`src/rtl/regfile_wb_arbiter.sv`:
```
`timescale 1ns/1ps
`default_nettype none
// ============================================================================
//  Module      : regfile_wb_arbiter (with helper regfile_wb_fifo)
//  Description : Shares the single RegFile write port between the ALU (A) and
//                load (B) writeback paths. Each path has a 2-entry FIFO, and
//                the oldest head (by 3-bit arrival stamp) wins the port.
//                Equal stamps are resolved by a round-robin pointer.
//  Option      : WBARB_R0_DROP_EN - addr-0 entries are consumed without
//                raising we (wAddr/wData hold).
//  Revision    : 1.0 - initial release
// ============================================================================

// 2-entry FIFO, slot 0 is always the head; entries are {stamp, addr, data}.
module regfile_wb_fifo #(
   parameter int ADDR_W = 5,
   parameter int DATA_W = 32
) (
   input  logic              clk,
   input  logic              rst,
   input  logic              push,
   input  logic              pop,
   input  logic [2:0]        in_stamp,
   input  logic [ADDR_W-1:0] in_addr,
   input  logic [DATA_W-1:0] in_data,
   output logic [1:0]        count,
   output logic [2:0]        head_stamp,
   output logic [ADDR_W-1:0] head_addr,
   output logic [DATA_W-1:0] head_data
);
   localparam int ENTRY_W = 3 + ADDR_W + DATA_W;

   logic [ENTRY_W-1:0] r_mem [2];
   logic [1:0]         r_count;
   logic               w_wr_idx;

   // Tail slot after an optional pop in the same cycle: count - pop.
   assign w_wr_idx = pop ? r_count[1] : r_count[0];

   // Shift on pop, then write the new entry at the (post-pop) tail.
   always_ff @(posedge clk or posedge rst) begin
      if (rst) begin
         r_mem[0] <= '0;
         r_mem[1] <= '0;
         r_count  <= 2'd0;
      end else begin
         if (pop)
            r_mem[0] <= r_mem[1];
         if (push)
            r_mem[w_wr_idx] <= {in_stamp, in_addr, in_data};
         r_count <= r_count + {1'b0, push} - {1'b0, pop};
      end
   end

   assign count = r_count;
   assign {head_stamp, head_addr, head_data} = r_mem[0];
endmodule

module regfile_wb_arbiter #(
   parameter int ADDR_W = 5,
   parameter int DATA_W = 32
) (
   input  logic              clk,
   input  logic              rst,
   input  logic              a_valid,
   output logic              a_ready,
   input  logic [ADDR_W-1:0] a_addr,
   input  logic [DATA_W-1:0] a_data,
   input  logic              b_valid,
   output logic              b_ready,
   input  logic [ADDR_W-1:0] b_addr,
   input  logic [DATA_W-1:0] b_data,
   output logic              we,
   output logic [ADDR_W-1:0] wAddr,
   output logic [DATA_W-1:0] wData,
   output logic              busy
);
   logic [1:0]        w_count_a, w_count_b;
   logic [2:0]        w_stamp_a, w_stamp_b;
   logic [ADDR_W-1:0] w_addr_a, w_addr_b, w_sel_addr;
   logic [DATA_W-1:0] w_data_a, w_data_b, w_sel_data;
   logic              w_push_a, w_push_b;
   logic              w_grant_a, w_grant_b;
   logic              w_a_ne, w_b_ne, w_tie, w_a_older, w_tie_grant, w_do_write;
   logic [2:0]        w_diff;
   logic [2:0]        r_stamp;
   logic              r_rr;   // 0 = A wins the next tie, 1 = B

   // Readiness looks at the current count only, so a full FIFO never
   // accepts in the cycle it pops; rst forces both low.
   assign a_ready  = ~rst & (w_count_a != 2'd2);
   assign b_ready  = ~rst & (w_count_b != 2'd2);
   assign w_push_a = a_valid & a_ready;
   assign w_push_b = b_valid & b_ready;

   regfile_wb_fifo #(.ADDR_W(ADDR_W), .DATA_W(DATA_W)) u_fifo_a (
      .clk        (clk),
      .rst        (rst),
      .push       (w_push_a),
      .pop        (w_grant_a),
      .in_stamp   (r_stamp),
      .in_addr    (a_addr),
      .in_data    (a_data),
      .count      (w_count_a),
      .head_stamp (w_stamp_a),
      .head_addr  (w_addr_a),
      .head_data  (w_data_a)
   );

   regfile_wb_fifo #(.ADDR_W(ADDR_W), .DATA_W(DATA_W)) u_fifo_b (
      .clk        (clk),
      .rst        (rst),
      .push       (w_push_b),
      .pop        (w_grant_b),
      .in_stamp   (r_stamp),
      .in_addr    (b_addr),
      .in_data    (b_data),
      .count      (w_count_b),
      .head_stamp (w_stamp_b),
      .head_addr  (w_addr_b),
      .head_data  (w_data_b)
   );

   // At most 4 live entries keep stamps within a span of 3, so a modular
   // distance of 1..3 from A to B means A is strictly older.
   assign w_a_ne    = (w_count_a != 2'd0);
   assign w_b_ne    = (w_count_b != 2'd0);
   assign w_diff    = w_stamp_b - w_stamp_a;
   assign w_tie     = (w_diff == 3'd0);
   assign w_a_older = (w_diff != 3'd0) && (w_diff <= 3'd3);
   assign w_tie_grant = w_a_ne & w_b_ne & w_tie;

   // Oldest-first grant; ties go to the round-robin pointer.
   always_comb begin
      w_grant_a = 1'b0;
      w_grant_b = 1'b0;
      if (w_a_ne && w_b_ne) begin
         if (w_tie) begin
            w_grant_a = ~r_rr;
            w_grant_b = r_rr;
         end else if (w_a_older) begin
            w_grant_a = 1'b1;
         end else begin
            w_grant_b = 1'b1;
         end
      end else begin
         w_grant_a = w_a_ne;
         w_grant_b = w_b_ne;
      end
   end

   assign w_sel_addr = w_grant_a ? w_addr_a : w_addr_b;
   assign w_sel_data = w_grant_a ? w_data_a : w_data_b;

`ifdef WBARB_R0_DROP_EN
   // Register 0 is hardwired: its slot is consumed but not written.
   assign w_do_write = (w_grant_a | w_grant_b) & (w_sel_addr != '0);
`else
   assign w_do_write = w_grant_a | w_grant_b;
`endif

   // Shared arrival stamp: advances once per cycle that has any push.
   always_ff @(posedge clk or posedge rst) begin
      if (rst)
         r_stamp <= 3'd0;
      else if (w_push_a | w_push_b)
         r_stamp <= r_stamp + 3'd1;
   end

   // Round-robin pointer flips only when it actually settled a tie.
   always_ff @(posedge clk or posedge rst) begin
      if (rst)
         r_rr <= 1'b0;
      else if (w_tie_grant)
         r_rr <= ~r_rr;
   end

   // Registered write port; address/data hold when nothing is written.
   always_ff @(posedge clk or posedge rst) begin
      if (rst) begin
         we    <= 1'b0;
         wAddr <= '0;
         wData <= '0;
      end else begin
         we <= w_do_write;
         if (w_do_write) begin
            wAddr <= w_sel_addr;
            wData <= w_sel_data;
         end
      end
   end

   assign busy = w_a_ne | w_b_ne;
endmodule
`default_nettype wire
```
`config.mk`:
```
export PLATFORM = asap7
export DESIGN_NAME = regfile_wb_arbiter
export DESIGN_NICKNAME = d
export VERILOG_FILES = /design/src/rtl/regfile_wb_arbiter.sv
export SDC_FILE = /design/constraint.sdc
export NUM_CORES = 1
export LEC_CHECK = 0
export BUFFER_PORTS_ARGS = -buffer_cell BUFx2_ASAP7_75t_R
export CORE_AREA = 1 1 18.2 18.4
export CORNER = BC
export CTS_CLUSTER_DIAMETER = 25
export DETAILED_ROUTE_END_ITERATION = 16
export DIE_AREA = 0 0 19.2 19.4
export PLACE_DENSITY = 0.72
export SYNTH_ARGS = -nofsm -noshare
export SYNTH_HDL_FRONTEND = slang
export SYNTH_SLANG_ARGS = --single-unit
```
`constraint.sdc`:
```
# times in ps, capacitances in fF
create_clock -name clk -period 795 [get_ports clk]
set_input_delay 0 -clock clk [delete_from_list [all_inputs] [get_ports clk]]
set_output_delay 0 -clock clk [all_outputs]
set_load 10 [all_outputs]
```
`asap7_excerpts/config.mk`:
```
# Excerpt of asap7/config.mk
# A value set with ?= is a default, which the design's own settings replace.
export DONT_USE_CELLS          = *x1p*_ASAP7* *xp*_ASAP7*
export DONT_USE_CELLS          += SDF* ICG*
export IO_PLACER_H             ?= M4
export IO_PLACER_V             ?= M5
export PLACE_DENSITY ?= 0.60
export MIN_ROUTING_LAYER       ?= M2
export MIN_CLK_ROUTING_LAYER   ?= M4
export MAX_ROUTING_LAYER       ?= M7
```
`asap7_excerpts/tech.lef`:
```
# Excerpt of asap7/lef/asap7_tech_1x_201209.lef
LAYER M1
  TYPE ROUTING ;
  DIRECTION VERTICAL ;
  PITCH 0.036 ;
  WIDTH 0.018 ;
END M1
LAYER M2
  TYPE ROUTING ;
  DIRECTION HORIZONTAL ;
  WIDTH 0.018 ;
  PITCH 0.045 0.036 ;
END M2
LAYER M3
  TYPE ROUTING ;
  DIRECTION VERTICAL ;
  PITCH 0.036 ;
  WIDTH 0.018 ;
END M3
LAYER M4
  TYPE ROUTING ;
  DIRECTION HORIZONTAL ;
  PITCH 0.048 ;
  WIDTH 0.024 ;
END M4
LAYER M5
  TYPE ROUTING ;
  DIRECTION VERTICAL ;
  PITCH 0.048 ;
  WIDTH 0.024 ;
END M5
LAYER M6
  TYPE ROUTING ;
  DIRECTION HORIZONTAL ;
  PITCH 0.064 ;
  WIDTH 0.032 ;
END M6
LAYER M7
  TYPE ROUTING ;
  DIRECTION VERTICAL ;
  PITCH 0.064 ;
  WIDTH 0.032 ;
  TYPE ROUTING ;
  DIRECTION VERTICAL ;
END M7
# Excerpt of asap7/lef/asap7sc7p5t_28_R_1x_220121a.lef
SITE asap7sc7p5t
  CLASS CORE ;
  SIZE 0.054 BY 0.270 ;
END asap7sc7p5t
```
`asap7_excerpts/setRC.tcl`:
```
# Excerpt of asap7/setRC.tcl
# Resistance in kohm and capacitance in fF, per um of wire. Final timing uses extracted values instead.
set_layer_rc -layer M2 -resistance 4.62311E-02 -capacitance 1.84542E-01
set_layer_rc -layer M3 -resistance 3.63251E-02 -capacitance 1.53955E-01
set_layer_rc -layer M4 -resistance 2.03083E-02 -capacitance 1.89434E-01
set_layer_rc -layer M5 -resistance 1.93005E-02 -capacitance 1.71593E-01
set_layer_rc -layer M6 -resistance 1.18619E-02 -capacitance 1.76146E-01
set_layer_rc -layer M7 -resistance 1.25311E-02 -capacitance 1.47030E-01
set_wire_rc -signal -resistance 3.23151E-02 -capacitance 1.73323E-01
set_wire_rc -clock -resistance 5.13971E-02 -capacitance 1.44549E-01
```
`asap7_excerpts/cells.lib`:
```
/* Parts of the Liberty data used for synthesis and timing (excerpt, values as in the source).
   Cells: for some kinds of gate, the type with the most total area after synthesis of the first
   run. It also covers part of the worst setup path after synthesis of the first run. Delay tables
   are given for some arcs of that path, cut to the rows and columns near its slews and loads. Of an
   arc's conditions, only those that set its delay on the path are kept. The other tables are
   samples, cut to their first index points. Units and nominal conditions, the same in each file,
   are given once. Other cells, attributes and tables are omitted. */
/* asap7/lib/NLDM/asap7sc7p5t_AO_RVT_FF_nldm_211120.lib.gz */
library (asap7sc7p5t_AO_RVT_FF_nldm_211120) {
  delay_model : table_lookup;
  capacitive_load_unit (1,ff);
  leakage_power_unit : "1pW";
  time_unit : "1ps";
  voltage_unit : "1V";
  nom_temperature : 0;
  nom_voltage : 0.77;
  operating_conditions (PVT_0P77V_0C) {
    process : 1;
    temperature : 0;
    voltage : 0.77;
  }
  lu_table_template (delay_template_7x7_x1) {
    variable_1 : input_net_transition;
    variable_2 : total_output_net_capacitance;
  }
  cell (AO21x1_ASAP7_75t_R) {
    area : 0.08748;
    leakage_power () {
      value : 82.0151;
    }
    pin (Y) {
      direction : output;
      function : "(A1 * A2) + (B)";
      timing () {
        related_pin : "A1";
        timing_sense : positive_unate;
        timing_type : combinational;
        cell_rise (delay_template_7x7_x1) {
          index_1 ("20, 40");
          index_2 ("0.72, 1.44");
          values ( \
            "14.6324, 16.9478", \
            "16.6418, 18.9863" \
          );
        }
      }
    }
    pin (A1) {
      direction : input;
      capacitance : 0.620008;
    }
    pin (A2) {
      direction : input;
      capacitance : 0.634173;
    }
    pin (B) {
      direction : input;
      capacitance : 0.634463;
    }
  }
  cell (AO22x1_ASAP7_75t_R) {
    area : 0.13122;
    pin (Y) {
      direction : output;
      function : "(A1 * A2) + (B1 * B2)";
      timing () {
        related_pin : "B2";
        timing_sense : positive_unate;
        timing_type : combinational;
        when : "(!A1 * A2 * B1)";
        cell_rise (delay_template_7x7_x1) {
          index_1 ("5, 10");
          index_2 ("0.72, 1.44, 2.88");
          values ( \
            "15.1208, 17.6357, 21.9622", \
            "16.5973, 19.1148, 23.3875" \
          );
        }
      }
    }
    pin (A1) {
      direction : input;
      capacitance : 0.415121;
    }
    pin (A2) {
      direction : input;
      capacitance : 0.451093;
    }
    pin (B1) {
      direction : input;
      capacitance : 0.439486;
    }
    pin (B2) {
      direction : input;
      capacitance : 0.466129;
    }
  }
}
/* asap7/lib/NLDM/asap7sc7p5t_INVBUF_RVT_FF_nldm_220122.lib.gz */
library (asap7sc7p5t_INVBUF_RVT_FF_nldm_211120) {
  lu_table_template (delay_template_7x7_x1) {
    variable_1 : input_net_transition;
    variable_2 : total_output_net_capacitance;
  }
  cell (BUFx2_ASAP7_75t_R) {
    area : 0.0729;
    pin (Y) {
      direction : output;
      function : "A";
      timing () {
        related_pin : "A";
        timing_sense : positive_unate;
        timing_type : combinational;
        cell_rise (delay_template_7x7_x1) {
          index_1 ("20, 40");
          index_2 ("5.76, 11.52");
          values ( \
            "23.4934, 31.2509", \
            "27.2907, 35.1222" \
          );
        }
        cell_fall (delay_template_7x7_x1) {
          index_1 ("20, 40");
          index_2 ("5.76, 11.52");
          values ( \
            "24.1683, 31.066", \
            "29.1814, 36.1697" \
          );
        }
      }
    }
    pin (A) {
      direction : input;
      capacitance : 0.577042;
    }
  }
  cell (INVx1_ASAP7_75t_R) {
    area : 0.04374;
    pin (Y) {
      direction : output;
      function : "!A";
      timing () {
        related_pin : "A";
        timing_sense : negative_unate;
        timing_type : combinational;
        cell_fall (delay_template_7x7_x1) {
          index_1 ("5, 10");
          index_2 ("23.04, 46.08");
          values ( \
            "56.2699, 109.458", \
            "57.8164, 110.967" \
          );
        }
      }
    }
    pin (A) {
      direction : input;
      capacitance : 0.683716;
    }
  }
}
/* asap7/lib/NLDM/asap7sc7p5t_OA_RVT_FF_nldm_211120.lib.gz */
library (asap7sc7p5t_OA_RVT_FF_nldm_211120) {
  lu_table_template (delay_template_7x7_x1) {
    variable_1 : input_net_transition;
    variable_2 : total_output_net_capacitance;
  }
  cell (OA211x2_ASAP7_75t_R) {
    area : 0.11664;
    pin (Y) {
      direction : output;
      function : "(A1 * B * C) + (A2 * B * C)";
      timing () {
        related_pin : "B";
        timing_sense : positive_unate;
        timing_type : combinational;
        when : "(A1 * A2 * C)";
        cell_fall (delay_template_7x7_x1) {
          index_1 ("80, 160, 320");
          index_2 ("1.44, 2.88");
          values ( \
            "48.6831, 51.7503", \
            "65.2794, 68.6959", \
            "90.0987, 93.9446" \
          );
        }
      }
    }
    pin (A1) {
      direction : input;
      capacitance : 0.541166;
    }
    pin (A2) {
      direction : input;
      capacitance : 0.570419;
    }
    pin (B) {
      direction : input;
      capacitance : 0.437017;
    }
    pin (C) {
      direction : input;
      capacitance : 0.447261;
    }
  }
}
/* asap7/lib/NLDM/asap7sc7p5t_SIMPLE_RVT_FF_nldm_211120.lib.gz */
library (asap7sc7p5t_SIMPLE_RVT_FF_nldm_250407) {
  lu_table_template (delay_template_7x7) {
    variable_1 : input_net_transition;
    variable_2 : total_output_net_capacitance;
  }
  cell (NAND2x1_ASAP7_75t_R) {
    area : 0.08748;
    cell_leakage_power : 73.0228;
    leakage_power () {
      value : 73.0228;
    }
    pin (Y) {
      direction : output;
      function : "(!A) + (!B)";
      timing () {
        related_pin : "B";
        timing_sense : negative_unate;
        timing_type : combinational;
        cell_rise (delay_template_7x7) {
          index_1 ("5, 10, 20");
          index_2 ("2.88, 5.76");
          values ( \
            "12.2772, 19.9626", \
            "13.8902, 21.6295", \
            "17.2648, 25.0184" \
          );
        }
      }
    }
    pin (A) {
      direction : input;
      capacitance : 1.07898;
    }
    pin (B) {
      direction : input;
      capacitance : 1.08055;
    }
  }
}
/* asap7/lib/NLDM/asap7sc7p5t_SEQ_RVT_FF_nldm_220123.lib */
library (asap7sc7p5t_SEQ_RVT_FF_nldm_220123) {
  power_lut_template (passive_power_template_7x1) {
    variable_1 : input_transition_time;
  }
  cell (DFFASRHQNx1_ASAP7_75t_R) {
    area : 0.37908;
    leakage_power () {
      value : 190.671;
    }
    pin (QN) {
      direction : output;
      function : "IQN";
    }
    pin (CLK) {
      direction : input;
      capacitance : 0.503152;
      internal_power () {
        when : "(!D * !RESETN * !SETN * !QN)";
        rise_power (passive_power_template_7x1) {
          index_1 ("5, 10, 20");
          values ( \
            "0.3345, 0.32966, 0.324972" \
          );
        }
      }
    }
    pin (D) {
      direction : input;
      capacitance : 0.623429;
    }
    pin (RESETN) {
      direction : input;
      capacitance : 0.802909;
    }
    pin (SETN) {
      direction : input;
      capacitance : 1.16446;
    }
    ff (IQN,IQNN) {
      clear : "!SETN";
      clocked_on : "CLK";
      next_state : "!D";
      preset : "!RESETN";
    }
  }
}
```
### Word-level counts from Yosys, hierarchy flattened

Cells that the tools add are included.

| storage, ports and cells | value |
|---|---|
| register bits | 206 |
| latch bits | 0 |
| RAM bits | 0 |
| memory bits (read-only) | 0 |
| bits of input ports | 78 |
| word-level logic and storage cells | 65 |
| memories | 0 |

| operators by class | value |
|---|---|
| $add $sub $neg | 6 |
| multipliers | 0 |
| div/mod/pow operators | 0 |
| order comparisons | 5 |
| eq/ne operators | 2 |
| shifts and indexed selects | 0 |
| muxes and demuxes | 20 |
| bitwise gates (word level) | 13 |
| reduce and logical (&&, ||, !) cells | 8 |

Operators by type and width:

| cell | count |
|---|---|
| $bwmux 80 | 2 |
| $mux 40 | 4 |
| $mux 80 | 2 |
| $demux 40 s1 | 2 |
| $mux 32 | 1 |
| $mux 1 | 8 |
| $and 1x1->1 | 6 |
| $mux 5 | 1 |
| $add 2x1->2 | 2 |
| $ge 2x2->1 const B | 2 |
| $logic_and 1x1->1 | 4 |
| $lt 2x1->1 const B | 2 |
| $ne 2x2->1 const B | 2 |
| $not 1->2 | 2 |
| $reduce_bool 2->1 | 2 |
| $sub 2x1->2 | 2 |
| $add 3x1->3 const B | 1 |
| $le 3x2->1 const B | 1 |
| $logic_not 3->1 | 1 |
| $or 1x1->1 | 3 |
| $reduce_bool 3->1 | 1 |
| $sub 3x3->3 | 1 |
| $not 1->1 | 2 |

### Logic depth before layout (Yosys ltp)

Gate-level depths: netlist of the first run.

| logic depth | value |
|---|---|
| depth after elaboration | 14 |
| mapped depth | 9 |
| gate-level depth less buffers | 6 |

### By module

Synthesis of the first run repeated with hierarchy kept, for this count alone.

| second synthesis, totals | value |
|---|---|
| cells, all modules | 1165 |
| area total of the unflattened synthesis | 165.891 sq um |

Modules (own cells, without submodules):

| module | instances | cells an instance | area each (sq um) | seq. area each (sq um) |
|---|---|---|---|---|
| regfile_wb_fifo | 2 | 406 | 58.116 | 31.085 |
| regfile_wb_arbiter | 1 | 353 | 49.659 | 15.921 |

### Worst setup path before layout of the first run

No wires, ideal clock.

| timing path | value |
|---|---|
| kind | input port to flip-flop |
| start | input rst |
| end | register u_fifo_b.r_mem, in the netlist u_fifo_b.head_addr[0] |
| setup time | 14.8 ps |
| arrival | 658.9 ps |
| required time | 780.2 ps |
| setup slack | 121.3 ps |
| cell stages on the path | 7 |
| buffers on the path | 2 |
| path through | INVx1 -> OA211x2 -> BUFx2 -> NAND2x1 -> BUFx2 -> AO21x1 -> AO22x1 |

| on the way | value |
|---|---|
| word-level cells in the longest chain between the ends | 4 |

Ends and longest elaborated chain:

| what | line | source |
|---|---|---|
| start: declaration | 64 | `input logic rst,` |
| $not 1->1 | 92 | `assign b_ready = ~rst & (w_count_b != 2'd2);` |
| $and 1x1->1 | 92 |  |
| $and 1x1->1 | 94 | `assign w_push_b = b_valid & b_ready;` |
| $mux 80 | 49 | `if (push)` |
| end signal: indexed assignment | 50 | `r_mem[w_wr_idx] <= {in_stamp, in_addr, in_data};` |
| end: declaration | 33 | `logic [ENTRY_W-1:0] r_mem [2];` |

Every way passes these cells.
A chain may end at the register's enable or synchronous reset.

### Worst setup path in the final report of the first run

| timing path | value |
|---|---|
| start | register u_fifo_b.r_count[1], in the netlist u_fifo_b.count[1] |
| end | register u_fifo_a.r_mem[13] in the netlist's numbering |

| on the way | value |
|---|---|
| word-level cells in the longest chain between the ends | 10 |
| elaborated cells between the ends (all ways) | 11 |
| classes of those cells | order compare: 2; mux: 5; bitwise: 1; reduce/logical: 3 |

Ends and longest elaborated chain:

| what | line | source |
|---|---|---|
| start: declaration | 34 | `logic [1:0] r_count;` |
| start signal: assignment | 51 | `r_count <= r_count + {1'b0, push} - {1'b0, pop};` |
| $reduce_bool 2->1 * | 127 | `assign w_b_ne = (w_count_b != 2'd0);` |
| $logic_and 1x1->1 * | 137 | `if (w_a_ne && w_b_ne) begin` |
| $mux 1 * | 137 |  |
| $mux 1 * | 38 | `assign w_wr_idx = pop ? r_count[1] : r_count[0];` |
| $not 1->2 (implied by the code) * | 50 |  |
| $ge 2x2->1 (implied by the code) / $lt 2x1->1 (equally long branches) | 50 |  |
| $logic_and 1x1->1 (implied by the code) | 50 |  |
| $mux 40 (implied by the code) | 50 |  |
| $demux 40 s1 * | 50 |  |
| $bwmux 80 * | 50 |  |
| end signal: indexed assignment | 50 |  |
| end: declaration | 33 |  |

Every way passes the cells marked *; elsewhere a longest branch is shown, timed or not.

### The excerpt's cells in the synthesized netlist of the first run

Cells by type:

| cell | count | area (sq um) |
|---|---|---|
| DFFASRHQNx1 | 206 | 78.090 |
| AO21x1 | 163 | 14.259 |
| NAND2x1 | 83 | 7.261 |
| INVx1 | 125 | 5.468 |
| BUFx2 | 74 | 5.395 |
| AO22x1 | 41 | 5.380 |
| OA211x2 | 43 | 5.016 |
| types not in the excerpt (26) | 310 | 36.246 |
| all cells | 1045 | 157.114 |

### Cell delays on the worst setup path before layout of the first run

No wires, ideal clock.

| start of the path | value |
|---|---|
| kind | input port to flip-flop |
| arrival at the input port | 0.0 ps |

Arc by arc:

| cell | pins | transitions | input transition (ps) | fanout | load (fF) | cell delay (ps) |
|---|---|---|---|---|---|---|
| INVx1 | A -> Y | rise -> fall | 0.0 | 212 | 168.37 | 390.4 |
| OA211x2 | B -> Y | fall -> fall | 820.7 | 1 | 0.58 | 164.7 |
| BUFx2 | A -> Y | fall -> fall | 29.0 | 9 | 6.05 | 26.8 |
| NAND2x1 | B -> Y | fall -> rise | 18.5 | 5 | 4.53 | 21.2 |
| BUFx2 | A -> Y | rise -> rise | 32.6 | 10 | 6.20 | 26.5 |
| AO21x1 | A1 -> Y | rise -> rise | 21.8 | 1 | 0.47 | 14.0 |
| AO22x1 | B2 -> Y | rise -> rise | 6.7 | 1 | 0.62 | 15.3 |

| end of the path | value |
|---|---|
| arrival | 658.9 ps |
| required time | 780.2 ps |
| setup slack | 121.3 ps |

==> impl_results.md, run 1 <==
- Clock share of power: 0.096
- Clk sinks: 206
- M3 wire length: 1860 um
- Nets@finish: 1816
- Clock root buffer: BUFx4
- Critical path class: reg -> reg
- Crit start category: flip-flop
- Combinational Power Share: 0.613
- CTS Buf Count: 24
- Mapped cell area: 157 sq um
- Max-slew violation count: 23
- Bufs on Longest Clock Path: 3
- Gr usage total: 0.114
- Final HPWL from detailed placement: 2080 um
- CP cell instances: NAND2x2 > OA211x2 > OR4x1 > NAND2x1 > OA21x2 > BUFx2
- Port-buffer cells: 118
- Setup TNS Final: 0 ps
- Initial core utilization: 0.529
- Post-CTS Setup Inserts: 0
- Status: complete, but fails checks
- Drt initial violations: 313
- Yosys warnings: 1
- Switch share: 0.424
- Sequential share of the synthesized area: 0.497
- Library cells used by synthesis: 33
- FP Rows: 64
- Pleak: 0.0963 uW
- Core region area: 297 sq um
- Pre-CTS setup slack: 255 ps
- Worst min-delay path class: in -> reg
- Die ar.: 372 sq um
- Area Overhead vs Synth: 32.8%
- Non-filler instance count after layout: 1877
- I/O pin count: 119
- Post-CTS sizing: 0
- Largest area contributor in the netlist: DFFASRHQNx1
- ANT cells: 0
- Final wirelength: 3740 um
- M2 WL: 1380 um
- CTS clk-pin slew, worst paths: 13 ps
- Post-route ant nets: 0
- Mapped Cells: 1045
- Worst Path Max Fanout: 45
- Final instance area: 209 sq um
- Die X: 19.2 um
- R2r setup slk: 233 ps
- PnR worst setup slack: 233 ps
- # Max-Cap Violations: 0
- Kind of cell adding the most delay to the critical path: simple AND/OR/NAND/NOR gates
- Sequential power share: 0.291
- Share of the synthesized area in the top cell type: 0.497
- Vias per std cell: 6.91
- Slew @ Worst Pin: 329 ps
- Inst Count DP: 1406
- Pwr Density: 14700 mW/mm^2
- Die height: 19.4 um
- Crit share post-route: 0.707
- H-tree Lvls: 1
- Area post-placement: 172 sq um
- Final min period: 562 ps
- Max VDD drop: 6370 uV
- Slowest CP cell: NAND2x1
- Max_slew headroom: -0.0275
- WP buf/inv: 1
- CP required: 851 ps
- Global-route wire length before repair: 5630 um
- Fmax: 1780 MHz
- Endpoint class of the critical path: flip-flop
- CP arrival: 617 ps
- Via count: 13000
- Grt ovf: 0
- CTS tree: built
- Synth area leaders: DFFASRHQNx1 50%, AO21x1 9.1%, NAND2x1 4.6%, OAI22x1 3.8%, AOI22x1 3.5%
- Commonest cells after routing, fill and taps aside: 562 x BUFx2, 206 x DFFASRHQNx1, 206 x TIEHIx1
- Skew final: 4.55 ps
- WL/cell: 1.99 um
- Routability cong.: 0.537
- Internal power: 1770 uW
- Share of cells above drive strength 1: 0.426
- Commonest non-fill, non-tap cell in the layout: BUFx2
- # setup viols final: 0
- Slowest Stage Delay on Critical Path: 165 ps
- DR pass1 iterations: 6
- NetSw: 1300 uW
- Largest net degree at the start of global routing: 123
- RSZ-0062 raised after global routing: no
- CTS Hold Bufs: 290
- WL M4: 396 um
- Residual DRC count: 0
- Failing checks: slew limit
- Fin. Hold Viols: 0
- Flops & latches, synth: 206
- Syn_area_per_cell: 0.150 sq um
- Vias in the first global route: 11100
- Worst-skew pair later-pin latency: 71 ps
## flip-flops by register name, summed over array words and instances, names as in the netlist
register / flops
u_fifo_a.r_mem: 40
u_fifo_b.r_mem: 40
wData: 32
u_fifo_a.count: 2
r_rr: 1
r_stamp: 3
u_fifo_a.head_stamp: 3
u_fifo_b.head_addr: 5
wAddr: 5
u_fifo_b.count: 2
u_fifo_b.head_data: 32
u_fifo_a.head_data: 32
u_fifo_b.head_stamp: 3
we: 1
u_fifo_a.head_addr: 5
## synth_stat cells
master	n
OR3x1	4
BUFx3	20
AND2x2	45
OR4x1	2
NOR2x1	2
AND4x1	1
OR5x1	1
TIEHIx1	1
NAND2x2	2
NOR3x1	1
OAI22x1	41
INVx1	125
BUFx4f	1
AO21x1	163
AO221x1	1
NOR2x2	1
NAND2x1	83
BUFx6f	2
AND3x1	7
OAI21x1	40
XOR2x2	2
AO31x2	1
AO22x1	41
AND2x4	1
XNOR2x2	8
BUFx2	74
OA211x2	43
OR2x2	2
AO32x1	40
OA21x2	39
DFFASRHQNx1	206
AOI21x1	7
AOI22x1	38
## routing by layer
| metal | vias to the layer above | part of all wire | global-route usage |
|---|---|---|---|
| M4 | 117 | 0.11 | 0.0234 |
| M7 | - | 0 | 0 |
| M5 | 0 | 0.030 | 0.0239 |
| M3 | 900 | 0.50 | 0.225 |
| M1 | 4821 | - | - |
| M2 | 7129 | 0.37 | 0.286 |
| M6 | 0 | 0 | 0 |
## path summary, 6_finish.rpt
path	from	endpoint	cells past startpoint
worst min-delay path	b_data[4]	u_fifo_b.head_data[4]	7
min in group asynchronous	rst	u_fifo_b.head_data[31]	7
max in group asynchronous	rst	wData[11]	8
worst max-delay path	u_fifo_b.count[1]	u_fifo_a.r_mem[13]	6
worst max register to register	u_fifo_b.count[1]	u_fifo_a.r_mem[13]	6
worst min register to register	wAddr[2]	wAddr[2]	1
## power by group through the flow
stage	Combinational (uW)	Sequential (uW)	Clock, uW
3_5_place_dp	1660	895	0
3_3_place_gp	1640	894	0
6_report	1880	893	295
4_1_cts	1820	888	296
5_1_grt	1940	902	309
2_1_floorplan	1520	873	0
## worst reg2reg max path: cells and delay by family (launching register included)
kind / cells / stage delay [ps]
AO/OA/AOI/OAI: 2 / 120
buffers and inverters: 1 / 15
flip-flops: 1 / 69
AND/OR/NAND/NOR: 3 / 343
## layout make-up
cell class	count	area [sq um]
clock buffers	37	5.23
fillers	1502	88.1
inverters	125	5.51
multi-input cells	616	66.1
flip-flops and latches	206	78.1
well taps	128	3.73
tie cells	206	9.01
repair buffers	559	41.0
## logic make-up (layout without fill, tap and decap cells)
| group | after synthesis | after routing | synth area share |
|---|---|---|---|
| xor gates and xnor gates | 10 | 10 | 0.0102 |
| other | 1 | 206 | 0.000278 |
| DFF | 206 | 206 | 0.497 |
| and+or+nand+nor | 152 | 152 | 0.0870 |
| AOI/OAI and AO/OA | 454 | 454 | 0.323 |
| buffers and inverters | 222 | 721 | 0.0829 |
## through the flow
step | utilization | power (uW) | hold slack [ps]
2_1_floorplan | - | 2400 | 3.73
3_3_place_gp | 0.579 | 2530 | 16.4
3_5_place_dp | 0.579 | 2550 | 16.6
4_1_cts | 0.668 | 3000 | -55.8
5_1_grt | 0.703 | 3150 | 0.0423
6_report | 0.703 | 3070 | 2.87
Power figures use the tool's default switching activity.
==> inputs of run 2 (changes only) <==
clock period = 528 ps   (was 795 ps; I/O delays follow)
==> run 2 against run 1 <==
The flow still finishes with violations (slew limit). Critical path depth down 2. Combinational power rose by 51%. Sequential cell count is the same. Wire length rose by 0.56%. Clock skew up 0.36 ps. Via count is 2.3% higher. Non-clock buffer count is 5 lower. Cell area is 0.80% higher. Largest cell class unchanged.
==> impl_results.md, run 2 (same netlist as run 1, synthesis figures left out) <==
- Pwr Density: 22400 mW/mm^2
- Pleak: 0.0980 uW
- Final wirelength: 3760 um
- Final HPWL from detailed placement: 2070 um
- CP arrival: 417 ps
- Grt ovf: 0
- # Max-Cap Violations: 0
- Die X: 19.2 um
- M2 WL: 1370 um
- Largest net degree at the start of global routing: 136
- Routability cong.: 0.554
- Bufs on Longest Clock Path: 3
- Max_slew headroom: -0.126
- Worst Path Max Fanout: 42
- Skew final: 4.91 ps
- Slowest CP cell: INVx2
- Status: complete, but fails checks
- Largest regs: u_fifo_a.r_mem (40), u_fifo_b.r_mem (40)
- CP cell instances: AND2x4 > AND2x2 > INVx2 > BUFx2
- Drt initial violations: 446
- Fmax: 2400 MHz
- H-tree Lvls: 1
- Via count: 13300
- CP required: 528 ps
- Vias in the first global route: 11300
- Worst-skew pair later-pin latency: 71 ps
- FP Rows: 64
- Fin. Hold Viols: 0
- Post-route ant nets: 0
- Failing checks: slew limit
- WL M4: 435 um
- Slowest Stage Delay on Critical Path: 82 ps
- CTS Buf Count: 25
- CTS tree: built
- Vias per std cell: 7.06
- Endpoint class of the critical path: primary output
- Max-slew violation count: 72
- Core region area: 297 sq um
- Commonest non-fill, non-tap cell in the layout: BUFx2
- Area Overhead vs Synth: 33.9%
- ANT cells: 0
- Initial core utilization: 0.529
- CTS clk-pin slew, worst paths: 12 ps
- Clock root buffer: BUFx4
- Post-CTS sizing: 0
- M3 wire length: 1850 um
- # setup viols final: 0
- Critical path class: reg -> out
- Setup TNS Final: 0 ps
- FF-to-FF path depth: 8
- Core Util, Final: 0.709
- Final min period: 417 ps
- Max VDD drop: 11800 uV
- Crit share post-route: 0.790
- Residual DRC count: 0
- Die ar.: 372 sq um
- Commonest cells after routing, fill and taps aside: 550 x BUFx2, 206 x DFFASRHQNx1, 206 x TIEHIx1
- I/O pin count: 119
- Clk sinks: 206
- Crit start category: flip-flop
- RSZ-0062 raised after global routing: no
- WL/cell: 2.00 um
- Share of cells above drive strength 1: 0.427
- Die height: 19.4 um
- Nets@finish: 1812
- Slew @ Worst Pin: 360 ps
- Global-route wire length before repair: 5700 um
- Worst min-delay path class: in -> async
- Port-buffer cells: 118
- Gr usage total: 0.115
- DR pass1 iterations: 4
## run 2: cell count changes in the layout (fill, tap and decap cells not counted), sizes merged
cell     delta
BUF         +1
CKINVDC     +1
## run 2: critical path: cells and delay by family, from the launching register on
family	cells	cell delay (ps)
simple gates	2	123
flops	1	68
buf+inv	2	125
## run 2: final timing paths
path,start,endpoint,slack [ps]
setup reg to reg,u_fifo_a.head_stamp[1],u_fifo_a.r_mem[14],138
hold / removal,rst,u_fifo_b.r_mem[0],2
max in group asynchronous,rst,u_fifo_b.head_data[11],404
min in group clk,b_data[10],u_fifo_b.head_data[10],3
setup / recovery,u_fifo_b.count[1],busy,111
hold reg to reg,wData[13],wData[13],39
## run 2: final cells by class
class,count,area (sq um)
fill,1456,86.4
clock buffer,43,6.49
timing repair buffer,554,41.1
clock inverter,1,0.321
tie,206,9.01
tap,128,3.73
inverter,125,5.53
multi-input combinational,616,66.1
sequential,206,78.1
## run 2: where the power goes
group          internal (uW)  total, uW  switching [uW]
registers               1080       1350             270
logic                   1340       2840            1490
clock network            306        520             214
## run 2: routing by layer
metal  vias up  track usage  share of wire
M5           2       0.0230          0.030
M4         124       0.0193           0.12
M6           2            0              0
M2        7344        0.288           0.36
M1        4819            -              -
M3         979        0.232           0.49
M7           -            0        0.00027
## run 2: per-stage QoR
stage | setup WS (ps) | cell area, sq um | power, uW | instances | hold WS (ps)
3_3_place_gp | 171 | 172 | 3860 | 1409 | 16.6
5_1_grt | 102 | 210 | 4840 | 1879 | -0.170
4_1_cts | 117 | 200 | 4620 | 1744 | -56.0
2_1_floorplan | 113 | 166 | 3600 | 1250 | 3.73
6_report | 111 | 210 | 4700 | 1879 | 2.28
3_5_place_dp | 168 | 172 | 3880 | 1409 | 16.8
## run 2: timing repair
action | CTS | global route
setup buffers | 0 | 0
endpoints found under the hold margin | 227 | 171
hold buffers | 291 | 134
==> inputs of run 3 (changes only) <==
PLACE_DENSITY = 0.75   (was 0.72)
clock period = 360 ps   (was 528 ps; I/O delays follow)
==> run 3 against run 2 <==
The flow now finishes without violations. Final cell count grew 0.37%. Die area is the same. Cell area grew 0.17%. Combinational power grew 44%. Non-clock buffer count grew 10. Clock power grew 42%. First-iteration DRC count grew 8.5%. Sequential share of layout area shrank 0.062 points. Global-route usage grew 0.22 points. Register-to-register slack lost 72 ps. Worst hold slack gained 0.40 ps. Sequential power grew 47%.
==> impl_results.md, run 3 (same netlist as run 1, synthesis figures left out) <==
- Status: finished, final reports clean
- ANT cells: 0
- Fill cell count: 1422
- Vias in the first global route: 11400
- Final min period: 332 ps
- CTS Buf Count: 25
- Grt ovf: 0
- Via count: 13200
- CTS clk-pin slew, worst paths: 12 ps
- Post-route ant nets: 0
- Worst min-delay path class: in -> async
- Commonest non-fill, non-tap cell in the layout: BUFx2
- Skew final: 5.03 ps
- DR pass1 iterations: 6
- CP cell instances: AND2x4 > BUFx3 > AND2x2 > INVx2 > BUFx3 > BUFx2
- Nets@finish: 1822
- Max_slew headroom: 0.379
- Largest net degree at the start of global routing: 103
- Gr usage total: 0.117
- WL/cell: 2.02 um
- CTS tree: built
- I/O pin count: 119
- Routability cong.: 0.553
- Share of cells above drive strength 1: 0.429
- Initial core utilization: 0.529
- Area Overhead vs Synth: 34.1%
- PnR worst setup slack: 27.6 ps
- Area of the multi-input gates: 66.1 sq um
- Slowest Stage Delay on Critical Path: 68 ps
- RSZ-0062 raised after global routing: no
- Port-buffer cells: 118
- Pre-CTS setup slack: 79.0 ps
- Most frequent CP cell: BUFx3
- CP required: 360 ps
- Die X: 19.2 um
- Crit start category: flip-flop
- Pleak: 0.0988 uW
- Slowest CP cell: DFFASRHQNx1
- Critical path class: reg -> out
- # Max-Cap Violations: 0
- Flip-flop and latch area: 78.1 sq um
- Clk sinks: 206
- Max VDD drop: 18700 uV
- Slew @ Worst Pin: 199 ps
- H-tree Lvls: 1
- Final HPWL from detailed placement: 2120 um
- Fmax: 3010 MHz
- Crit share post-route: 0.923
- Endpoint class of the critical path: primary output
- Clock root buffer: BUFx4
- CP arrival: 332 ps
- Final wirelength: 3820 um
- Post-CTS sizing: 0
- Pwr Density: 32400 mW/mm^2
- Max-slew violation count: 0
- Residual DRC count: 0
- Largest regs: u_fifo_a.r_mem (40), u_fifo_b.r_mem (40)
- Global-route wire length before repair: 5800 um
- Post-CTS Setup Inserts: 0
- Setup TNS Final: 0 ps
- Worst Path Max Fanout: 40
- Commonest cells after routing, fill and taps aside: 548 x BUFx2, 206 x DFFASRHQNx1, 206 x TIEHIx1
- Bufs on Longest Clock Path: 3
- CTS Hold Bufs: 295
- Die ar.: 372 sq um
- Core region area: 297 sq um
- # setup viols final: 0
- Worst-skew pair later-pin latency: 71 ps
- Vias per std cell: 6.99
- Drt initial violations: 484
- Fin. Hold Viols: 0
- FP Rows: 64
- Die height: 19.4 um
run 3: cell types whose count changed in the layout (fill, tap and decap cells not counted):
cell          previous run  this run
BUFx16f                  1         0
BUFx2                  550       548
BUFx3                    7        14
BUFx6f                   3         9
BUFx8                   33        31
CKINVDCx5p33             1         0
run 3: path summary, 6_finish.rpt:
path | slack [ps] | cells after the start | startpoint | to
worst max-delay path | 28 | 6 | u_fifo_b.count[1] | busy
worst min-delay path | 3 | 6 | rst | u_fifo_b.r_mem[31]
worst max register to register | 66 | 8 | u_fifo_b.count[1] | u_fifo_b.head_addr[2]
worst min register to register | 39 | 1 | wData[8] | wData[8]
max in group asynchronous | 295 | 6 | rst | u_fifo_a.r_mem[18]
min in group clk | 3 | 7 | b_data[21] | u_fifo_b.head_data[21]
run 3: worst max-delay path: cells and delay by family, from the launching register on:
family / cells / cell delay (ps)
DFF: 1 / 68
and+or+nand+nor: 2 / 66
buffers and inverters: 4 / 117
run 3: cell type report:
cell class,instances,area share
Clock buffer,41,0.0296
Inverter,125,0.0262
Multi-Input combinational cell,616,0.314
Sequential cell,206,0.371
Tap cell,128,0.0177
Tie cell,206,0.0428
Timing Repair Buffer,564,0.199
run 3: per-layer routing:
| metal | up-vias | global-route usage | routed length, um |
|---|---|---|---|
| M5 | 2 | 0.0269 | 117 |
| M7 | - | 0 | 0 |
| M1 | 4836 | - | - |
| M4 | 118 | 0.0214 | 434 |
| M2 | 7188 | 0.293 | 1370 |
| M3 | 1031 | 0.233 | 1900 |
| M6 | 2 | 0 | 0 |
run 3: report_power, final:
part | internal (uW) | leakage, uW | switching [uW]
Sequential | 1580 | 0.0243 | 397
Clock | 431 | 0.00525 | 307
Combinational | 1900 | 0.0693 | 2200
run 3: through the flow:
step                instances  instance area (sq um)  hold slack (ps)  total power [uW]   util
finish                   1886                    211             2.69              6820  0.710
global route             1886                    211            0.453              7020  0.710
CTS                      1758                    201            -55.6              6700  0.679
detailed placement       1422                    174             16.9              5630  0.585
global placement         1422                    174             16.4              5590  0.585
floorplan                1250                    166             3.73              5280      -
